===== config.mk =====
export PLATFORM = ihp-sg13g2
export DESIGN_NAME = init_sequencer_flat
export DESIGN_NICKNAME = d
export VERILOG_FILES = /design/src/rtl/init_sequencer_if.sv /design/src/rtl/init_sequencer.sv /design/src/flat_wrapper.sv
export SDC_FILE = /design/constraint.sdc
export NUM_CORES = 1
export LEC_CHECK = 0
export BUFFER_PORTS_ARGS = -buffer_cell sg13g2_buf_2
export CAP_MARGIN = 30
export CORE_MARGIN = 20
export CORE_UTILIZATION = 45
export CTS_BUF_LIST = sg13g2_buf_4
export CTS_CLUSTER_DIAMETER = 30
export DETAILED_ROUTE_END_ITERATION = 7
export PLACE_DENSITY = 0.71
export SLEW_MARGIN = 20
export SYNTH_ARGS = -nofsm -noshare
export SYNTH_HDL_FRONTEND = slang
export SYNTH_SLANG_ARGS = --single-unit

===== constraint.sdc =====
create_clock -name clk -period 2.5 [get_ports clk]
set_input_delay 0 -clock clk [delete_from_list [all_inputs] [get_ports clk]]
set_output_delay 0 -clock clk [all_outputs]
set_load 0.05 [all_outputs]

===== src/rtl/init_sequencer_if.sv =====
// Control-bus side of the 8259-style init sequencer. The master drives the write strobes and
// the latched data byte; the slave returns the decoded ICW/OCW configuration.
interface init_sequencer_if;
  logic       write_ICW_1;
  logic       write_ICW2_4;
  logic       write_OCW1;
  logic       write_OCW2;
  logic       write_OCW3;
  logic [7:0] internal_bus;

  logic       ltim;
  logic       sngl;
  logic       ic4;
  logic [4:0] vector_base;
  logic [7:0] cascade_cfg;
  logic       upm;
  logic       aeoi;
  logic       ms;
  logic       buf_mode;
  logic       sfnm;
  logic [7:0] imr;
  logic       ocw2_valid;
  logic [2:0] ocw2_cmd;
  logic [2:0] ocw2_level;
  logic       rr;
  logic       ris;
  logic       smm;
  logic       poll_pulse;
  logic       init_done;

  modport master (
    output write_ICW_1, write_ICW2_4, write_OCW1, write_OCW2, write_OCW3, internal_bus,
    input  ltim, sngl, ic4, vector_base, cascade_cfg, upm, aeoi, ms, buf_mode, sfnm,
    input  imr, ocw2_valid, ocw2_cmd, ocw2_level, rr, ris, smm, poll_pulse, init_done
  );

  modport slave (
    input  write_ICW_1, write_ICW2_4, write_OCW1, write_OCW2, write_OCW3, internal_bus,
    output ltim, sngl, ic4, vector_base, cascade_cfg, upm, aeoi, ms, buf_mode, sfnm,
    output imr, ocw2_valid, ocw2_cmd, ocw2_level, rr, ris, smm, poll_pulse, init_done
  );
endinterface


===== src/rtl/init_sequencer.sv =====
// 8259-style ICW1..ICW4 initialisation sequencer with OCW1/2/3 handling once READY.
//
// state     | meaning
// UNINIT    | after reset, waiting for ICW1
// WAIT_ICW2 | ICW1 taken, next ICW2_4 write is ICW2
// WAIT_ICW3 | cascade mode, next ICW2_4 write is ICW3
// WAIT_ICW4 | ic4 set, next ICW2_4 write is ICW4
// READY     | initialised, OCW writes accepted
module init_sequencer (
  input  logic               clk,
  input  logic               reset,
  init_sequencer_if.slave    bus_if
);

  typedef enum logic [2:0] {
    UNINIT    = 3'd0,
    WAIT_ICW2 = 3'd1,
    WAIT_ICW3 = 3'd2,
    WAIT_ICW4 = 3'd3,
    READY     = 3'd4
  } state_e;

  state_e     state_q, state_d;

  logic [4:0] strb_now;
  logic [4:0] strb_hist_q;
  logic [4:0] strb_ev;
  logic       ev_icw1, ev_icw24, ev_ocw1, ev_ocw2, ev_ocw3;
  logic [7:0] bus;

  logic       ltim_q, ltim_d;
  logic       sngl_q, sngl_d;
  logic       ic4_q, ic4_d;
  logic [4:0] vector_base_q, vector_base_d;
  logic [7:0] cascade_cfg_q, cascade_cfg_d;
  logic       upm_q, upm_d;
  logic       aeoi_q, aeoi_d;
  logic       ms_q, ms_d;
  logic       buf_mode_q, buf_mode_d;
  logic       sfnm_q, sfnm_d;
  logic [7:0] imr_q, imr_d;
  logic       ocw2_valid_q, ocw2_valid_d;
  logic [2:0] ocw2_cmd_q, ocw2_cmd_d;
  logic [2:0] ocw2_level_q, ocw2_level_d;
  logic       rr_q, rr_d;
  logic       ris_q, ris_d;
  logic       smm_q, smm_d;
  logic       poll_pulse_q, poll_pulse_d;

  // A strobe held high is one write: only the 0->1 transition of the sampled level counts.
  assign strb_now = {bus_if.write_OCW3, bus_if.write_OCW2, bus_if.write_OCW1,
                     bus_if.write_ICW2_4, bus_if.write_ICW_1};
  assign strb_ev  = strb_now & ~strb_hist_q;
  assign ev_icw1  = strb_ev[0];
  assign ev_icw24 = strb_ev[1];
  assign ev_ocw1  = strb_ev[2];
  assign ev_ocw2  = strb_ev[3];
  assign ev_ocw3  = strb_ev[4];
  assign bus      = bus_if.internal_bus;

  always_ff @(posedge clk or posedge reset) begin
    if (reset) begin
      state_q       <= UNINIT;
      strb_hist_q   <= 5'b0;
      ltim_q        <= 1'b0;
      sngl_q        <= 1'b0;
      ic4_q         <= 1'b0;
      vector_base_q <= 5'h00;
      cascade_cfg_q <= 8'h00;
      upm_q         <= 1'b0;
      aeoi_q        <= 1'b0;
      ms_q          <= 1'b0;
      buf_mode_q    <= 1'b0;
      sfnm_q        <= 1'b0;
      imr_q         <= 8'h00;
      ocw2_valid_q  <= 1'b0;
      ocw2_cmd_q    <= 3'd0;
      ocw2_level_q  <= 3'd0;
      rr_q          <= 1'b1;
      ris_q         <= 1'b0;
      smm_q         <= 1'b0;
      poll_pulse_q  <= 1'b0;
    end else begin
      state_q       <= state_d;
      strb_hist_q   <= strb_now;
      ltim_q        <= ltim_d;
      sngl_q        <= sngl_d;
      ic4_q         <= ic4_d;
      vector_base_q <= vector_base_d;
      cascade_cfg_q <= cascade_cfg_d;
      upm_q         <= upm_d;
      aeoi_q        <= aeoi_d;
      ms_q          <= ms_d;
      buf_mode_q    <= buf_mode_d;
      sfnm_q        <= sfnm_d;
      imr_q         <= imr_d;
      ocw2_valid_q  <= ocw2_valid_d;
      ocw2_cmd_q    <= ocw2_cmd_d;
      ocw2_level_q  <= ocw2_level_d;
      rr_q          <= rr_d;
      ris_q         <= ris_d;
      smm_q         <= smm_d;
      poll_pulse_q  <= poll_pulse_d;
    end
  end

  always_comb begin
    state_d       = state_q;
    ltim_d        = ltim_q;
    sngl_d        = sngl_q;
    ic4_d         = ic4_q;
    vector_base_d = vector_base_q;
    cascade_cfg_d = cascade_cfg_q;
    upm_d         = upm_q;
    aeoi_d        = aeoi_q;
    ms_d          = ms_q;
    buf_mode_d    = buf_mode_q;
    sfnm_d        = sfnm_q;
    imr_d         = imr_q;
    ocw2_valid_d  = 1'b0;
    ocw2_cmd_d    = ocw2_cmd_q;
    ocw2_level_d  = ocw2_level_q;
    rr_d          = rr_q;
    ris_d         = ris_q;
    smm_d         = smm_q;
    poll_pulse_d  = 1'b0;

    if (ev_icw1) begin
      // ICW1 restarts initialisation from any state and wins over every other strobe.
      ltim_d     = bus[3];
      sngl_d     = bus[1];
      ic4_d      = bus[0];
      imr_d      = 8'h00;
      smm_d      = 1'b0;
      rr_d       = 1'b1;
      ris_d      = 1'b0;
      upm_d      = 1'b0;
      aeoi_d     = 1'b0;
      ms_d       = 1'b0;
      buf_mode_d = 1'b0;
      sfnm_d     = 1'b0;
      state_d    = WAIT_ICW2;
    end else begin
      case (state_q)
        WAIT_ICW2: begin
          if (ev_icw24) begin
            vector_base_d = bus[7:3];
            if (!sngl_q)    state_d = WAIT_ICW3;
            else if (ic4_q) state_d = WAIT_ICW4;
            else            state_d = READY;
          end
        end
        WAIT_ICW3: begin
          if (ev_icw24) begin
            cascade_cfg_d = bus;
            state_d       = ic4_q ? WAIT_ICW4 : READY;
          end
        end
        WAIT_ICW4: begin
          if (ev_icw24) begin
            upm_d      = bus[0];
            aeoi_d     = bus[1];
            ms_d       = bus[2];
            buf_mode_d = bus[3];
            sfnm_d     = bus[4];
            state_d    = READY;
          end
        end
        READY: begin
          if (ev_ocw1) imr_d = bus;
          // OCW2 and OCW3 in the same cycle is an illegal decode; drop both.
          if (ev_ocw2 && !ev_ocw3) begin
            ocw2_valid_d = 1'b1;
            ocw2_cmd_d   = bus[7:5];
            ocw2_level_d = bus[2:0];
          end
          if (ev_ocw3 && !ev_ocw2) begin
            if (bus[1]) begin
              rr_d  = bus[1];
              ris_d = bus[0];
            end
            if (bus[6]) smm_d = bus[5];
            poll_pulse_d = bus[2];
          end
        end
        default: ;
      endcase
    end
  end

  assign bus_if.ltim        = ltim_q;
  assign bus_if.sngl        = sngl_q;
  assign bus_if.ic4         = ic4_q;
  assign bus_if.vector_base = vector_base_q;
  assign bus_if.cascade_cfg = cascade_cfg_q;
  assign bus_if.upm         = upm_q;
  assign bus_if.aeoi        = aeoi_q;
  assign bus_if.ms          = ms_q;
  assign bus_if.buf_mode    = buf_mode_q;
  assign bus_if.sfnm        = sfnm_q;
  assign bus_if.imr         = imr_q;
  assign bus_if.ocw2_valid  = ocw2_valid_q;
  assign bus_if.ocw2_cmd    = ocw2_cmd_q;
  assign bus_if.ocw2_level  = ocw2_level_q;
  assign bus_if.rr          = rr_q;
  assign bus_if.ris         = ris_q;
  assign bus_if.smm         = smm_q;
  assign bus_if.poll_pulse  = poll_pulse_q;
  assign bus_if.init_done   = (state_q == READY);

endmodule


===== src/flat_wrapper.sv =====
// flat-port wrapper written by rule: the top's interface ports become plain ports
module init_sequencer_flat 
  (clk, reset, bus_if_write_ICW_1, bus_if_write_ICW2_4, bus_if_write_OCW1, bus_if_write_OCW2, bus_if_write_OCW3, bus_if_internal_bus, bus_if_ltim, bus_if_sngl, bus_if_ic4, bus_if_vector_base, bus_if_cascade_cfg, bus_if_upm, bus_if_aeoi, bus_if_ms, bus_if_buf_mode, bus_if_sfnm, bus_if_imr, bus_if_ocw2_valid, bus_if_ocw2_cmd, bus_if_ocw2_level, bus_if_rr, bus_if_ris, bus_if_smm, bus_if_poll_pulse, bus_if_init_done);
  init_sequencer_if bus_if_i ();
  input  logic clk;
  input  logic reset;
  input wire logic [$bits(bus_if_i.write_ICW_1)-1:0] bus_if_write_ICW_1;
  input wire logic [$bits(bus_if_i.write_ICW2_4)-1:0] bus_if_write_ICW2_4;
  input wire logic [$bits(bus_if_i.write_OCW1)-1:0] bus_if_write_OCW1;
  input wire logic [$bits(bus_if_i.write_OCW2)-1:0] bus_if_write_OCW2;
  input wire logic [$bits(bus_if_i.write_OCW3)-1:0] bus_if_write_OCW3;
  input wire logic [$bits(bus_if_i.internal_bus)-1:0] bus_if_internal_bus;
  output wire logic [$bits(bus_if_i.ltim)-1:0] bus_if_ltim;
  output wire logic [$bits(bus_if_i.sngl)-1:0] bus_if_sngl;
  output wire logic [$bits(bus_if_i.ic4)-1:0] bus_if_ic4;
  output wire logic [$bits(bus_if_i.vector_base)-1:0] bus_if_vector_base;
  output wire logic [$bits(bus_if_i.cascade_cfg)-1:0] bus_if_cascade_cfg;
  output wire logic [$bits(bus_if_i.upm)-1:0] bus_if_upm;
  output wire logic [$bits(bus_if_i.aeoi)-1:0] bus_if_aeoi;
  output wire logic [$bits(bus_if_i.ms)-1:0] bus_if_ms;
  output wire logic [$bits(bus_if_i.buf_mode)-1:0] bus_if_buf_mode;
  output wire logic [$bits(bus_if_i.sfnm)-1:0] bus_if_sfnm;
  output wire logic [$bits(bus_if_i.imr)-1:0] bus_if_imr;
  output wire logic [$bits(bus_if_i.ocw2_valid)-1:0] bus_if_ocw2_valid;
  output wire logic [$bits(bus_if_i.ocw2_cmd)-1:0] bus_if_ocw2_cmd;
  output wire logic [$bits(bus_if_i.ocw2_level)-1:0] bus_if_ocw2_level;
  output wire logic [$bits(bus_if_i.rr)-1:0] bus_if_rr;
  output wire logic [$bits(bus_if_i.ris)-1:0] bus_if_ris;
  output wire logic [$bits(bus_if_i.smm)-1:0] bus_if_smm;
  output wire logic [$bits(bus_if_i.poll_pulse)-1:0] bus_if_poll_pulse;
  output wire logic [$bits(bus_if_i.init_done)-1:0] bus_if_init_done;
  assign bus_if_i.write_ICW_1 = bus_if_write_ICW_1;
  assign bus_if_i.write_ICW2_4 = bus_if_write_ICW2_4;
  assign bus_if_i.write_OCW1 = bus_if_write_OCW1;
  assign bus_if_i.write_OCW2 = bus_if_write_OCW2;
  assign bus_if_i.write_OCW3 = bus_if_write_OCW3;
  assign bus_if_i.internal_bus = bus_if_internal_bus;
  assign bus_if_ltim = bus_if_i.ltim;
  assign bus_if_sngl = bus_if_i.sngl;
  assign bus_if_ic4 = bus_if_i.ic4;
  assign bus_if_vector_base = bus_if_i.vector_base;
  assign bus_if_cascade_cfg = bus_if_i.cascade_cfg;
  assign bus_if_upm = bus_if_i.upm;
  assign bus_if_aeoi = bus_if_i.aeoi;
  assign bus_if_ms = bus_if_i.ms;
  assign bus_if_buf_mode = bus_if_i.buf_mode;
  assign bus_if_sfnm = bus_if_i.sfnm;
  assign bus_if_imr = bus_if_i.imr;
  assign bus_if_ocw2_valid = bus_if_i.ocw2_valid;
  assign bus_if_ocw2_cmd = bus_if_i.ocw2_cmd;
  assign bus_if_ocw2_level = bus_if_i.ocw2_level;
  assign bus_if_rr = bus_if_i.rr;
  assign bus_if_ris = bus_if_i.ris;
  assign bus_if_smm = bus_if_i.smm;
  assign bus_if_poll_pulse = bus_if_i.poll_pulse;
  assign bus_if_init_done = bus_if_i.init_done;
  init_sequencer u_core (.clk(clk), .reset(reset), .bus_if(bus_if_i));
endmodule

**Word level (Yosys, flattened, before mapping)**

Index checks and enable logic that the tools add are counted.
W data, S select, Z words.

- Bitwise operators: 3
- Equal/unequal tests: 7
- Reduce and logical (&&, ||, !) cells: 20
- Multiplexer cells: 43

Operators by type and width:

| kind | number |
|---|---|
| $mux W1 | 33 |
| $mux W8 | 3 |
| $mux W3 | 6 |
| $reduce_and A3 Y1 | 5 |
| $reduce_bool A2 Y1 | 7 |
| $ne A3 B1 Y1 const B | 3 |
| $pmux W3 S3 | 1 |
| $eq A3 B2 Y1 const B | 2 |
| $and A5 B5 Y5 | 1 |
| $not A5 Y5 | 1 |
| $reduce_and A2 Y1 | 2 |
| $reduce_and A4 Y1 | 1 |
| $reduce_bool A4 Y1 | 1 |
| $eq A3 B1 Y1 const B | 1 |
| $eq A3 B3 Y1 const B | 1 |
| $logic_and A1 B1 Y1 | 2 |
| $logic_not A1 Y1 | 2 |
| $not A1 Y1 | 1 |

- Flip-flop bits (word level): 48
- Bits of input ports: 15
- Word-level logic and storage cells: 93
- Output and inout port bits: 41

**Depth between registers and ports, before layout**

Gate-level depths: netlist of the first run.

- Depth after elaboration: 7
- Depth in mapped cells: 6
- Depth with buffers taken out: 4

**Least setup slack after synthesis of the first run**

No wires, ideal clock.

- Path kind: reg-to-reg
- Start: register u_core.state_q[0]
- End: register u_core.ocw2_cmd_q[0] (netlist: u_core.bus_if.ocw2_cmd[0])
- Setup slack: 1.243 ns
- Arrival time: 1.136 ns
- Setup time: 0.121 ns
- Cell stages (with the launch flop): 6
- Data required time: 2.379 ns
- Cells stage by stage: dfrbpq_1 -> buf_4 -> nand2b_1 -> nor2_1 -> nand2_2 -> mux2_1

- Word-level cells in the longest chain between the ends: 2

RTL lines:

| item | RTL line | text |
|---|---|---|
| start: declaration | init_sequencer.sv:23 | `state_e state_q, state_d;` |
| start signal: assignment | init_sequencer.sv:84 | `state_q <= state_d;` |
| $eq A3 B3 Y1 | n/a |  |
| named net bus_if_init_done | flat_wrapper.sv:31 | `output wire logic [$bits(bus_if_i.init_done)-1:0] bus_if_init_done;` |
| $reduce_and A3 Y1 (no source line) | n/a |  |
| end signal: assignment | init_sequencer.sv:98 | `ocw2_cmd_q <= ocw2_cmd_d;` |
| end: declaration | init_sequencer.sv:43 | `logic [2:0] ocw2_cmd_q, ocw2_cmd_d;` |

The timed path passes the listed nets, and every way through them passes these cells.
A chain may end at the register's enable or synchronous reset.

**Worst setup path in the final report of the first run**

- Start: register u_core.state_q[1]
- End: register u_core.cascade_cfg_q[3] (netlist: u_core.bus_if.cascade_cfg[3])

- Word-level cells in the longest chain between the ends: 2

RTL lines:

| item | RTL line | text |
|---|---|---|
| $eq A3 B2 Y1 | init_sequencer.sv:144 | `case (state_q)` |
| $reduce_and A3 Y1 (no source line) | n/a |  |
| end signal: assignment | init_sequencer.sv:90 | `cascade_cfg_q <= cascade_cfg_d;` |
| end: declaration | init_sequencer.sv:35 | `logic [7:0] cascade_cfg_q, cascade_cfg_d;` |

Every way passes these cells.

==> results_dict.tcl, run 1 <==
set metrics [dict create \
    postCtsSetupRepairBufs 0 \
    maxCapViolCount 0 \
    syn-num-nets 181 \
    die_x_um 130 \
    ys_seq_area_share_pct 63.6 \
    grt_pass1_wl_um 10400 \
    crit_end "u_core.bus_if.cascade_cfg[3]$_DFFE_PP0P_" \
    nets 263 \
    critical_path.max_stage_delay_ns 0.43 \
    slew_viol_final 0 \
    port_buffers 54 \
    cts_buffers 9 \
    synthToLayoutAreaGrowth_pct 22.3 \
    path_clk_slew_ns 0.05 \
    worstSetupPathType "reg -> reg" \
    p_per_area_mw_per_mm2 477 \
    worstSetupEndpointType "flip-flop" \
    dp.cells 225 \
    hp-class "in -> reg" \
    cts_root_buf "buf_4" \
    startpoint_type "flip-flop" \
    cp_data_required_time_ns 2.61 \
    fin_skew_ns 0.00366 \
    switchingPower_uw 566 \
    n_tap_cell 0 \
    cts.sinks 47 \
    tightest_slew_ns 0.523 \
    vias 1424 \
    core_area_mm2 0.00776 \
    wirelength_um 6760 \
    setup_viol 0 \
    period_minus_slack_ns 1.27 \
    initial_core_util_pct 46.7 \
    p_sw_share_pct 26.8 \
    synth.top_cell.area_share_pct 63.6 \
    synthDistinctLibCells 23 \
    grt_overflow 0 \
    outcome "complete, no violations" \
    die_area_mm2 0.0168 \
    regToRegEndpoint "u_core.bus_if.cascade_cfg[3]$_DFFE_PP0P_" \
    synthCells 166 \
    crit_chain "buf_1 > nand2b_1 > nor4_2 > mux2_1" \
    drc 0 \
    power.share.clock_pct 13.7 \
    grt_pass1_vias 1555 \
    min_from "bus_if_internal_bus[0]" \
    fillers 413 \
    path_max_fanout 8 \
    grt.total_usage_pct 5.70 \
    critPathLaunch "u_core.state_q[1]$_DFFE_PP0P_" \
    post-dp-hpwl_um 5190 \
    ir_drop_v 0.00469 \
    post_synth_main_area_contributors "dfrbpq_1 64%, mux2_1 11%, a21oi_1 4.3%" \
    combPwrFrac_pct 25.8 \
    drv_fanout 0 \
    finalHoldViolCount 0 \
    cpMaxStageDelayCell "nor4_2" \
    wl_per_cell_um 27.4 \
    place_congestion 0.521 \
    reg2reg_slack_ns 1.23 \
    cts_tree "done" \
    finalCritPeriodShare_pct 50.9 \
    die_h_um 130 \
    synth_area_leader_cell "dfrbpq_1" \
    syn_area_per_cell_um2 21.8 \
    clock_path_buffers 2 \
    totalNegativeSetupSlack_ns 0 \
    first_pass_iters 4 \
    internal-power_uw 1540 \
    rows 23 \
    final_common_cell "buf_2" \
    rr_worst_depth 4 \
    design_area_mm2 0.00443 \
    yosysWarnings 1 \
    avgViaCountPerCell 5.77 \
    placed_area_mm2 0.00410 \
    antenna_found_initial 0 \
    grt_start_max_net_pins 9 \
    htreeDepth 3 \
    leakagePower_uw 0.236 \
    max_clock_freq_mhz 786 \
    rsz0062_at_grt "no" \
    p_seq_share_pct 60.6 \
    final_cell_mix "54 x buf_2, 47 x dfrbpq_1, 22 x mux2_1" \
    r2r_start "u_core.state_q[1]$_DFFE_PP0P_" \
    antenna_left 0 \
    pin_count 56 \
    fin_cells 247 \
    ctsResizeCount 0 \
    ys_ff_latch 47 \
    maxSlewHeadroom_pct 79.1 \
    arrival_ns 1.38 \
    drive_above_1_share_pct 27.5 \
    n_antenna_cell 0 \
    clock_latency_ns 0.22 \
    syn-cell-area_mm2 0.00362 \
    drtIter0Drc 52 \
]
## layout make-up
class                   count  area, µm²  area share (%)
flip-flops and latches     47       2300            52.0
multi-input cells         105       1170            26.5
repair buffers             81        795            17.9
clock buffers               9        131            2.95
inverters                   3       16.3           0.369
tie cells                   1       7.26           0.164
clock inverters             1       5.44           0.123
## state kept, by name, indices dropped and copies added, names as in the netlist
register and flops:
u_core.bus_if.ocw2_level 3, u_core.strb_hist_q 5, u_core.bus_if.cascade_cfg 8, u_core.bus_if.ltim 1, u_core.bus_if.sfnm 1, u_core.bus_if.vector_base 5
u_core.bus_if.ms 1, u_core.bus_if.sngl 1, u_core.bus_if.aeoi 1, u_core.bus_if.ocw2_cmd 3, u_core.bus_if.poll_pulse 1, u_core.bus_if.upm 1
u_core.bus_if.smm 1, u_core.bus_if.imr 8, u_core.bus_if.ris 1, u_core.bus_if.buf_mode 1, u_core.bus_if.ic4 1, u_core.state_q 3
u_core.bus_if.ocw2_valid 1
## through the flow
| step | util [%] | hold WS [ns] | total power [µW] | setup slack [ns] |
|---|---|---|---|---|
| after floorplan | - | 0.0322 | 1680 | 1.24 |
| after global placement | 52.8 | 0.0973 | 1830 | 1.27 |
| after detailed placement | 52.8 | 0.0973 | 1830 | 1.23 |
| after CTS | 57.1 | 0.00395 | 2130 | 1.23 |
| after global routing | 57.1 | 0.00632 | 2190 | 1.12 |
| final | 57.1 | 0.0121 | 2110 | 1.23 |
## power groups by stage
stage	clock network (µW)	registers, µW	logic, µW
floorplan	0	1520	157
global placement	0	1290	534
detailed placement	0	1290	542
CTS	296	1280	549
global route	323	1290	573
finish	288	1280	544
## worst max-delay path, delay by kind of cell (launching register included)
family        cells  cell delay, ns
buf+inv           1            0.16
flops             1            0.18
mux               1            0.25
simple gates      2            0.55
## cells by family after synthesis
| kind of cell | Yosys count | synth area share (%) |
|---|---|---|
| simple gates | 57 | 14.8 |
| compound gates | 26 | 6.51 |
| other cells | 1 | 0.200 |
| buf+inv | 13 | 3.86 |
| flops | 47 | 63.6 |
| mux | 22 | 11.0 |
## per-layer routing
metal   wire length (µm)  global-route usage, %  share of wire, %  vias to the layer above
Metal1                 -                      -                 -                      764
Metal2              3500                   13.5                52                      653
Metal3              3220                   9.74                48                        7
Metal4                41                      0              0.61                        0
Metal5                 0                      0                 0                        -
## synthesized netlist by cell type
cell type / instances
dfrbpq_1: 47
mux2_1: 22
a21oi_1: 17
nand2_1: 16
nand2b_1: 15
o21ai_1: 9
nor2b_1: 6
buf_1: 4
nand3_1: 4
nor2_1: 4
inv_1: 3
nor4_2: 3
buf_2: 2
buf_4: 2
buf_8: 2
nand4_1: 2
nor3_1: 2
and2_1: 1
and4_1: 1
nand2_2: 1
nand3b_1: 1
nor2b_2: 1
tiehi: 1
## worst min-delay path by stage
stage          slack (ns)  depth (start not counted)                          endpoint
3_3_place_gp          0.1                          1   u_core.strb_hist_q[4]$_DFF_PP0_
3_5_place_dp          0.1                          1   u_core.strb_hist_q[4]$_DFF_PP0_
2_1_floorplan        0.03                          0   u_core.strb_hist_q[0]$_DFF_PP0_
4_1_cts             0.004                          3     u_core.bus_if.upm$_DFFE_PP0P_
6_report             0.01                          3  u_core.bus_if.imr[0]$_DFFE_PP0P_
5_1_grt             0.006                          3     u_core.bus_if.ris$_DFFE_PP0P_
## repair_timing
item,CTS,global route
hold buffers,12,0
hold endpoints to repair,29,0
setup endpoints to repair,0,0
Note: power is estimated with default switching activity, not from simulation.
==> inputs of run 2 (changes only) <==
--- a/config.mk
+++ b/config.mk
@@ -5,6 +5,7 @@
 export SDC_FILE = /design/constraint.sdc
 export NUM_CORES = 1
 export LEC_CHECK = 0
+export ABC_AREA = 1
 export BUFFER_PORTS_ARGS = -buffer_cell sg13g2_buf_2
 export CAP_MARGIN = 30
 export CORE_MARGIN = 20
@@ -12,7 +13,7 @@
 export CTS_BUF_LIST = sg13g2_buf_4
 export CTS_CLUSTER_DIAMETER = 30
 export DETAILED_ROUTE_END_ITERATION = 7
-export PLACE_DENSITY = 0.71
+export PLACE_DENSITY = 0.73
 export SLEW_MARGIN = 20
 export SYNTH_ARGS = -nofsm -noshare
 export SYNTH_HDL_FRONTEND = slang
==> constraint.sdc (replaced) <==
create_clock -name clk -period 1.09 [get_ports clk]
set_input_delay 0 -clock clk [delete_from_list [all_inputs] [get_ports clk]]
set_output_delay 0 -clock clk [all_outputs]
set_load 0.05 [all_outputs]
==> results_dict.tcl, run 2 <==
set metrics [dict create \
    syn_area_per_cell_um2 16.7 \
    grt_pass1_vias 1796 \
    period_minus_slack_ns 1.01 \
    r2r_start "u_core.state_q[0]$_DFFE_PP0P_" \
    synth_area_leader_cell "dfrbpq_1" \
    power_uw 5040 \
    post-dp-hpwl_um 5840 \
    leakagePower_uw 0.220 \
    synth.top_cell.area_share_pct 61.5 \
    syn-cell-area_mm2 0.00374 \
    multiInputGateArea_mm2 0.00126 \
    regToRegEndpoint "u_core.bus_if.ocw2_level[1]$_DFFE_PP0P_" \
    ys_ff_latch 47 \
    synth_most_common_cell "nand2_1" \
    fin_skew_ns 0.00677 \
    cts.sinks 47 \
    core_area_mm2 0.00789 \
    worstSetupPathType "reg -> reg" \
    grt_overflow 0 \
    synthToLayoutAreaGrowth_pct 27.5 \
    wl_metal3_um 3160 \
    worstSetupEndpointType "flip-flop" \
    arrival_ns 1.12 \
    grt_pass1_wl_um 11600 \
    die_x_um 131 \
    metal2_length_um 4170 \
    final_cell_mix "63 x nand2_1, 56 x buf_2, 46 x dfrbpq_1" \
    wirelength_um 7450 \
    n_tap_cell 0 \
    wl_metal4_um 119 \
    port_buffers 54 \
    hp-class "in -> async" \
    p_per_area_mw_per_mm2 1060 \
    reg2reg_slack_ns 0.08 \
    wl_per_cell_um 22.8 \
    antenna_left 0 \
    syn-num-nets 239 \
    startpoint_type "flip-flop" \
    post_synth_main_area_contributors "dfrbpq_1 62%, nand2_1 12%, nand3_1 5.6%" \
    initial_core_util_pct 47.5 \
    ys_seq_area_share_pct 61.5 \
    antenna_found_initial 0 \
    maxSlewHeadroom_pct 89.7 \
    grt.total_usage_pct 6.15 \
    synthDistinctLibCells 20 \
    rsz0062_at_grt "no" \
    clock_latency_ns 0.23 \
    nets 336 \
    slew_viol_final 0 \
    setup_viol 0 \
    clock_path_buffers 2 \
    drtIter0Drc 82 \
    path_clk_slew_ns 0.05 \
    cp_data_required_time_ns 1.21 \
    grt_start_max_net_pins 9 \
    final_common_cell "nand2_1" \
    first_pass_iters 4 \
    ctsResizeCount 0 \
    path_max_fanout 7 \
    synth_common_cells "63 x nand2_1, 47 x dfrbpq_1, 23 x nand3_1" \
    die_area_mm2 0.0172 \
    die_h_um 131 \
    postLayoutCoreUtil_pct 60.5 \
    n_antenna_cell 0 \
    avgViaCountPerCell 5.41 \
    htreeDepth 3 \
    synthCells 224 \
    cts_tree "done" \
    rows 23 \
    finalHoldViolCount 0 \
    final-seq-area_mm2 0.00230 \
    maxCapViolCount 0 \
    ys.flop_type "dfrbpq_1" \
    max_clock_freq_mhz 991 \
    pin_count 56 \
    drc 0 \
    yosysWarnings 1 \
    vias 1764 \
    cts_buffers 9 \
    drive_above_1_share_pct 26.1 \
    finalCritPeriodShare_pct 92.5 \
    rr_worst_depth 6 \
    place_congestion 0.494 \
    cts_root_buf "buf_4" \
    fillers 435 \
    ir_drop_v 0.0144 \
    tightest_slew_ns 0.257 \
    outcome "complete, no violations" \
    totalNegativeSetupSlack_ns 0 \
    drv_fanout 0 \
]
run 2: cell types whose count changed in the layout (fill, tap and decap cells not counted), moves of 6 or more:
cell | before | now
nand2b_1 | 15 | 3
inv_1 | 4 | 25
mux2_1 | 22 | 0
nand2_2 | 1 | 7
nand3_1 | 4 | 23
a21oi_1 | 17 | 6
nand2_1 | 16 | 63
nor2_1 | 4 | 16
run 2: cell families (layout without fill, tap and decap cells):
kind of cell / count (synthesis) / in the layout / synth area share (%)
other: 1 / 1 / 0.194
DFF: 47 / 47 / 61.5
and+or+nand+nor: 131 / 131 / 28.7
buffers and inverters: 25 / 127 / 4.70
AOI/OAI and AO/OA: 20 / 20 / 4.85
run 2: how the worst max path moves through the flow:
stage          slack, ns                                 endpoint                     startpoint
4_1_cts             0.07  u_core.bus_if.ocw2_level[2]$_DFFE_PP0P_  u_core.state_q[0]$_DFFE_PP0P_
6_report            0.08  u_core.bus_if.ocw2_level[1]$_DFFE_PP0P_  u_core.state_q[0]$_DFFE_PP0P_
3_5_place_dp        0.08  u_core.bus_if.ocw2_level[1]$_DFFE_PP0P_  u_core.state_q[0]$_DFFE_PP0P_
3_3_place_gp        0.10  u_core.bus_if.ocw2_level[0]$_DFFE_PP0P_  u_core.state_q[0]$_DFFE_PP0P_
5_1_grt             0.02           u_core.bus_if.sfnm$_DFFE_PP0P_             bus_if_write_ICW_1
2_1_floorplan    0.00008         u_core.bus_if.imr[0]$_DFFE_PP0P_  u_core.state_q[2]$_DFFE_PP0P_
run 2: critical path, stage by stage (launching register included):
cell	delay, ns
dfrbpq_1	0.25
nor2_2	0.11
nand2_2	0.10
nor2_2	0.14
buf_1	0.13
nand3_1	0.10
nand2_1	0.07
run 2: repair_timing:
action / CTS / global route
setup endpoints to repair: 0 / 4
setup buffers: 0 / 5
hold buffers: 13 / 0
hold endpoints to repair: 21 / 0
run 2: power breakdown:
group / switching [µW] / total, µW / internal (µW)
Combinational: 938 / 1330 / 389
Sequential: 155 / 3010 / 2850
Clock: 384 / 707 / 323
Total: 1480 / 5040 / 3560
run 2: cell type report:
type                            instances  share of cell area, %
Inverter                               20                   2.43
Multi-Input combinational cell        151                   26.3
Sequential cell                        47                   48.3
Clock inverter                          7                  0.798
Clock buffer                            9                   2.74
Timing Repair Buffer                   91                   19.2
Tie cell                                1                  0.152
run 2: metal layers:
metal | share of wire, % | GRT usage (%)
Metal5 | 0 | 0
Metal4 | 1.6 | 0.0542
Metal2 | 56 | 16.5
Metal3 | 42 | 9.04
run 2: stage by stage:
step | worst slack, ns | instances | instance area (µm²) | hold WS (ns)
floorplan | 0.0000779 | 224 | 3740 | 0.0322
global placement | 0.103 | 292 | 4350 | 0.0987
detailed placement | 0.0773 | 292 | 4350 | 0.0991
CTS | 0.0656 | 321 | 4740 | 0.118
global route | 0.0191 | 326 | 4770 | 0.122
finish | 0.0814 | 326 | 4770 | 0.118
==> inputs of run 3 (changes only) <==
--- a/config.mk
+++ b/config.mk
@@ -8,12 +8,14 @@
 export ABC_AREA = 1
 export BUFFER_PORTS_ARGS = -buffer_cell sg13g2_buf_2
 export CAP_MARGIN = 30
+export CELL_PAD_IN_SITES_DETAIL_PLACEMENT = 1
+export CELL_PAD_IN_SITES_GLOBAL_PLACEMENT = 1
 export CORE_MARGIN = 20
-export CORE_UTILIZATION = 45
+export CORE_UTILIZATION = 38
 export CTS_BUF_LIST = sg13g2_buf_4
 export CTS_CLUSTER_DIAMETER = 30
 export DETAILED_ROUTE_END_ITERATION = 7
-export PLACE_DENSITY = 0.73
+export PLACE_DENSITY_LB_ADDON = 0.1
 export SLEW_MARGIN = 20
 export SYNTH_ARGS = -nofsm -noshare
 export SYNTH_HDL_FRONTEND = slang
==> results_dict.tcl, run 3 (synthesis results as in run 2) <==
set metrics [dict create \
    tightest_slew_ns 0.231 \
    postCtsSetupRepairBufs 0 \
    topRoutingLayerUsed "Metal4" \
    cts_tree "done" \
    cts_root_buf "buf_4" \
    grt_start_max_net_pins 9 \
    nets 332 \
    vias 1727 \
    final_common_cell "nand2_1" \
    cp_data_required_time_ns 1.09 \
    cp_num_cells 4 \
    place_congestion 0.497 \
    ir_drop_v 0.00772 \
    setup_viol 0 \
    startpoint_type "flip-flop" \
    path_clk_slew_ns 0.05 \
    wl_metal3_um 3720 \
    htreeDepth 3 \
    rows 25 \
    grt_pass1_wl_um 12800 \
    r2r_start "u_core.state_q[1]$_DFFE_PP0P_" \
    p_per_area_mw_per_mm2 1060 \
    cts.sinks 47 \
    n_antenna_cell 0 \
    wirelength_um 8140 \
    synthToLayoutAreaGrowth_pct 27.1 \
    regToRegEndpoint "u_core.bus_if.ocw2_cmd[1]$_DFFE_PP0P_" \
    rsz0062_at_grt "no" \
    clock_path_buffers 2 \
    power_uw 5060 \
    grt.total_usage_pct 5.94 \
    cts_buffers 9 \
    drive_above_1_share_pct 27.6 \
    maxCapViolCount 0 \
    crit_chain "buf_1 > nor3_2 > buf_2 > buf_4" \
    hp-class "in -> async" \
    drc 0 \
    pin_count 56 \
    worstSetupPathType "reg -> out" \
    grt_overflow 0 \
    maxSlewHeadroom_pct 90.8 \
    die_x_um 139 \
    path_max_fanout 6 \
    die_h_um 139 \
    grt_pass1_vias 1924 \
    drtIter0Drc 59 \
    outcome "complete, no violations" \
    arrival_ns 0.99 \
    antenna_left 0 \
    core_area_mm2 0.00934 \
    die_area_mm2 0.0194 \
    finalCritPeriodShare_pct 90.5 \
    clock_latency_ns 0.23 \
    crit_buf_inv 3 \
    cp_top_family "buffers and inverters" \
    metal2_length_um 4410 \
    leakagePower_uw 0.283 \
    antenna_found_initial 0 \
    rr_worst_depth 6 \
    drv_fanout 0 \
    totalNegativeSetupSlack_ns 0 \
    port_buffers 54 \
    reg2reg_slack_ns 0.11 \
    initial_core_util_pct 40.1 \
    first_pass_iters 4 \
    finalHoldViolCount 0 \
    fin_skew_ns 0.00452 \
    cpMaxStageDelayCell "dfrbpq_1" \
    period_minus_slack_ns 0.987 \
    critical_path.max_stage_delay_ns 0.23 \
    n_tap_cell 0 \
    worstSetupEndpointType "primary output" \
    wl_metal4_um 3 \
    slew_viol_final 0 \
    post-dp-hpwl_um 6310 \
    max_clock_freq_mhz 1010 \
    final_cell_mix "63 x nand2_1, 58 x buf_2, 46 x dfrbpq_1" \
    avgViaCountPerCell 5.36 \
    wl_per_cell_um 25.3 \
]
## run 3: worst reg2reg max path: stages (launching register included)
cell      delay (ns)
dfrbpq_1        0.23
nor2_2          0.12
nand2_2         0.10
nor2_2          0.16
buf_1           0.13
nand3_1         0.09
nand2_1         0.05
## run 3: per-stage QoR
stage,util [%],hold slack [ns],setup slack (ns),instance area (µm²),instances
floorplan,-,0.0322,0.0000779,3740,224
global placement,46.7,0.103,0.0896,4370,293
detailed placement,46.7,0.105,0.0973,4370,293
CTS,50.8,0.119,0.0212,4750,322
global route,50.9,0.120,0.0237,4760,322
finish,50.9,0.117,0.103,4760,322
## run 3: power by group
| group | internal, µW | switching, µW |
|---|---|---|
| Clock | 323 | 398 |
| Combinational | 392 | 951 |
| Sequential | 2850 | 140 |
| Total | 3570 | 1490 |
## run 3: how the worst max path moves through the flow
stage                                                          end  slack, ns                             from
after detailed placement          u_core.bus_if.imr[0]$_DFFE_PP0P_        0.1  u_core.strb_hist_q[0]$_DFF_PP0_
after floorplan                   u_core.bus_if.imr[0]$_DFFE_PP0P_    0.00008    u_core.state_q[2]$_DFFE_PP0P_
after global placement    u_core.bus_if.vector_base[3]$_DFFE_PP0P_       0.09  u_core.strb_hist_q[0]$_DFF_PP0_
after global routing         u_core.bus_if.ocw2_cmd[1]$_DFFE_PP0P_       0.02    u_core.state_q[0]$_DFFE_PP0P_
after CTS                                         bus_if_init_done       0.02    u_core.state_q[0]$_DFFE_PP0P_
final                                             bus_if_init_done       0.10    u_core.state_q[0]$_DFFE_PP0P_
## run 3: routing by layer
metal   global-route usage, %  up-vias
Metal1                      -      940
Metal4                      0        0
Metal3                   9.49        4
Metal5                      0        -
Metal2                   14.9      783
## run 3: timing repair
action,CTS,global route
resized for setup,0,3
endpoints found under the setup margin,0,7
endpoints found under the hold margin,23,0
hold buffers,13,0
## run 3: final cells by class
cell class                 count  area (µm²)
sequential                    47        2300
multi-input combinational    151        1260
inverter                      20         116
clock buffer                   9         131
clock inverter                 7        38.1
fill                         651        4590
timing repair buffer          87         900
tie                            1        7.26
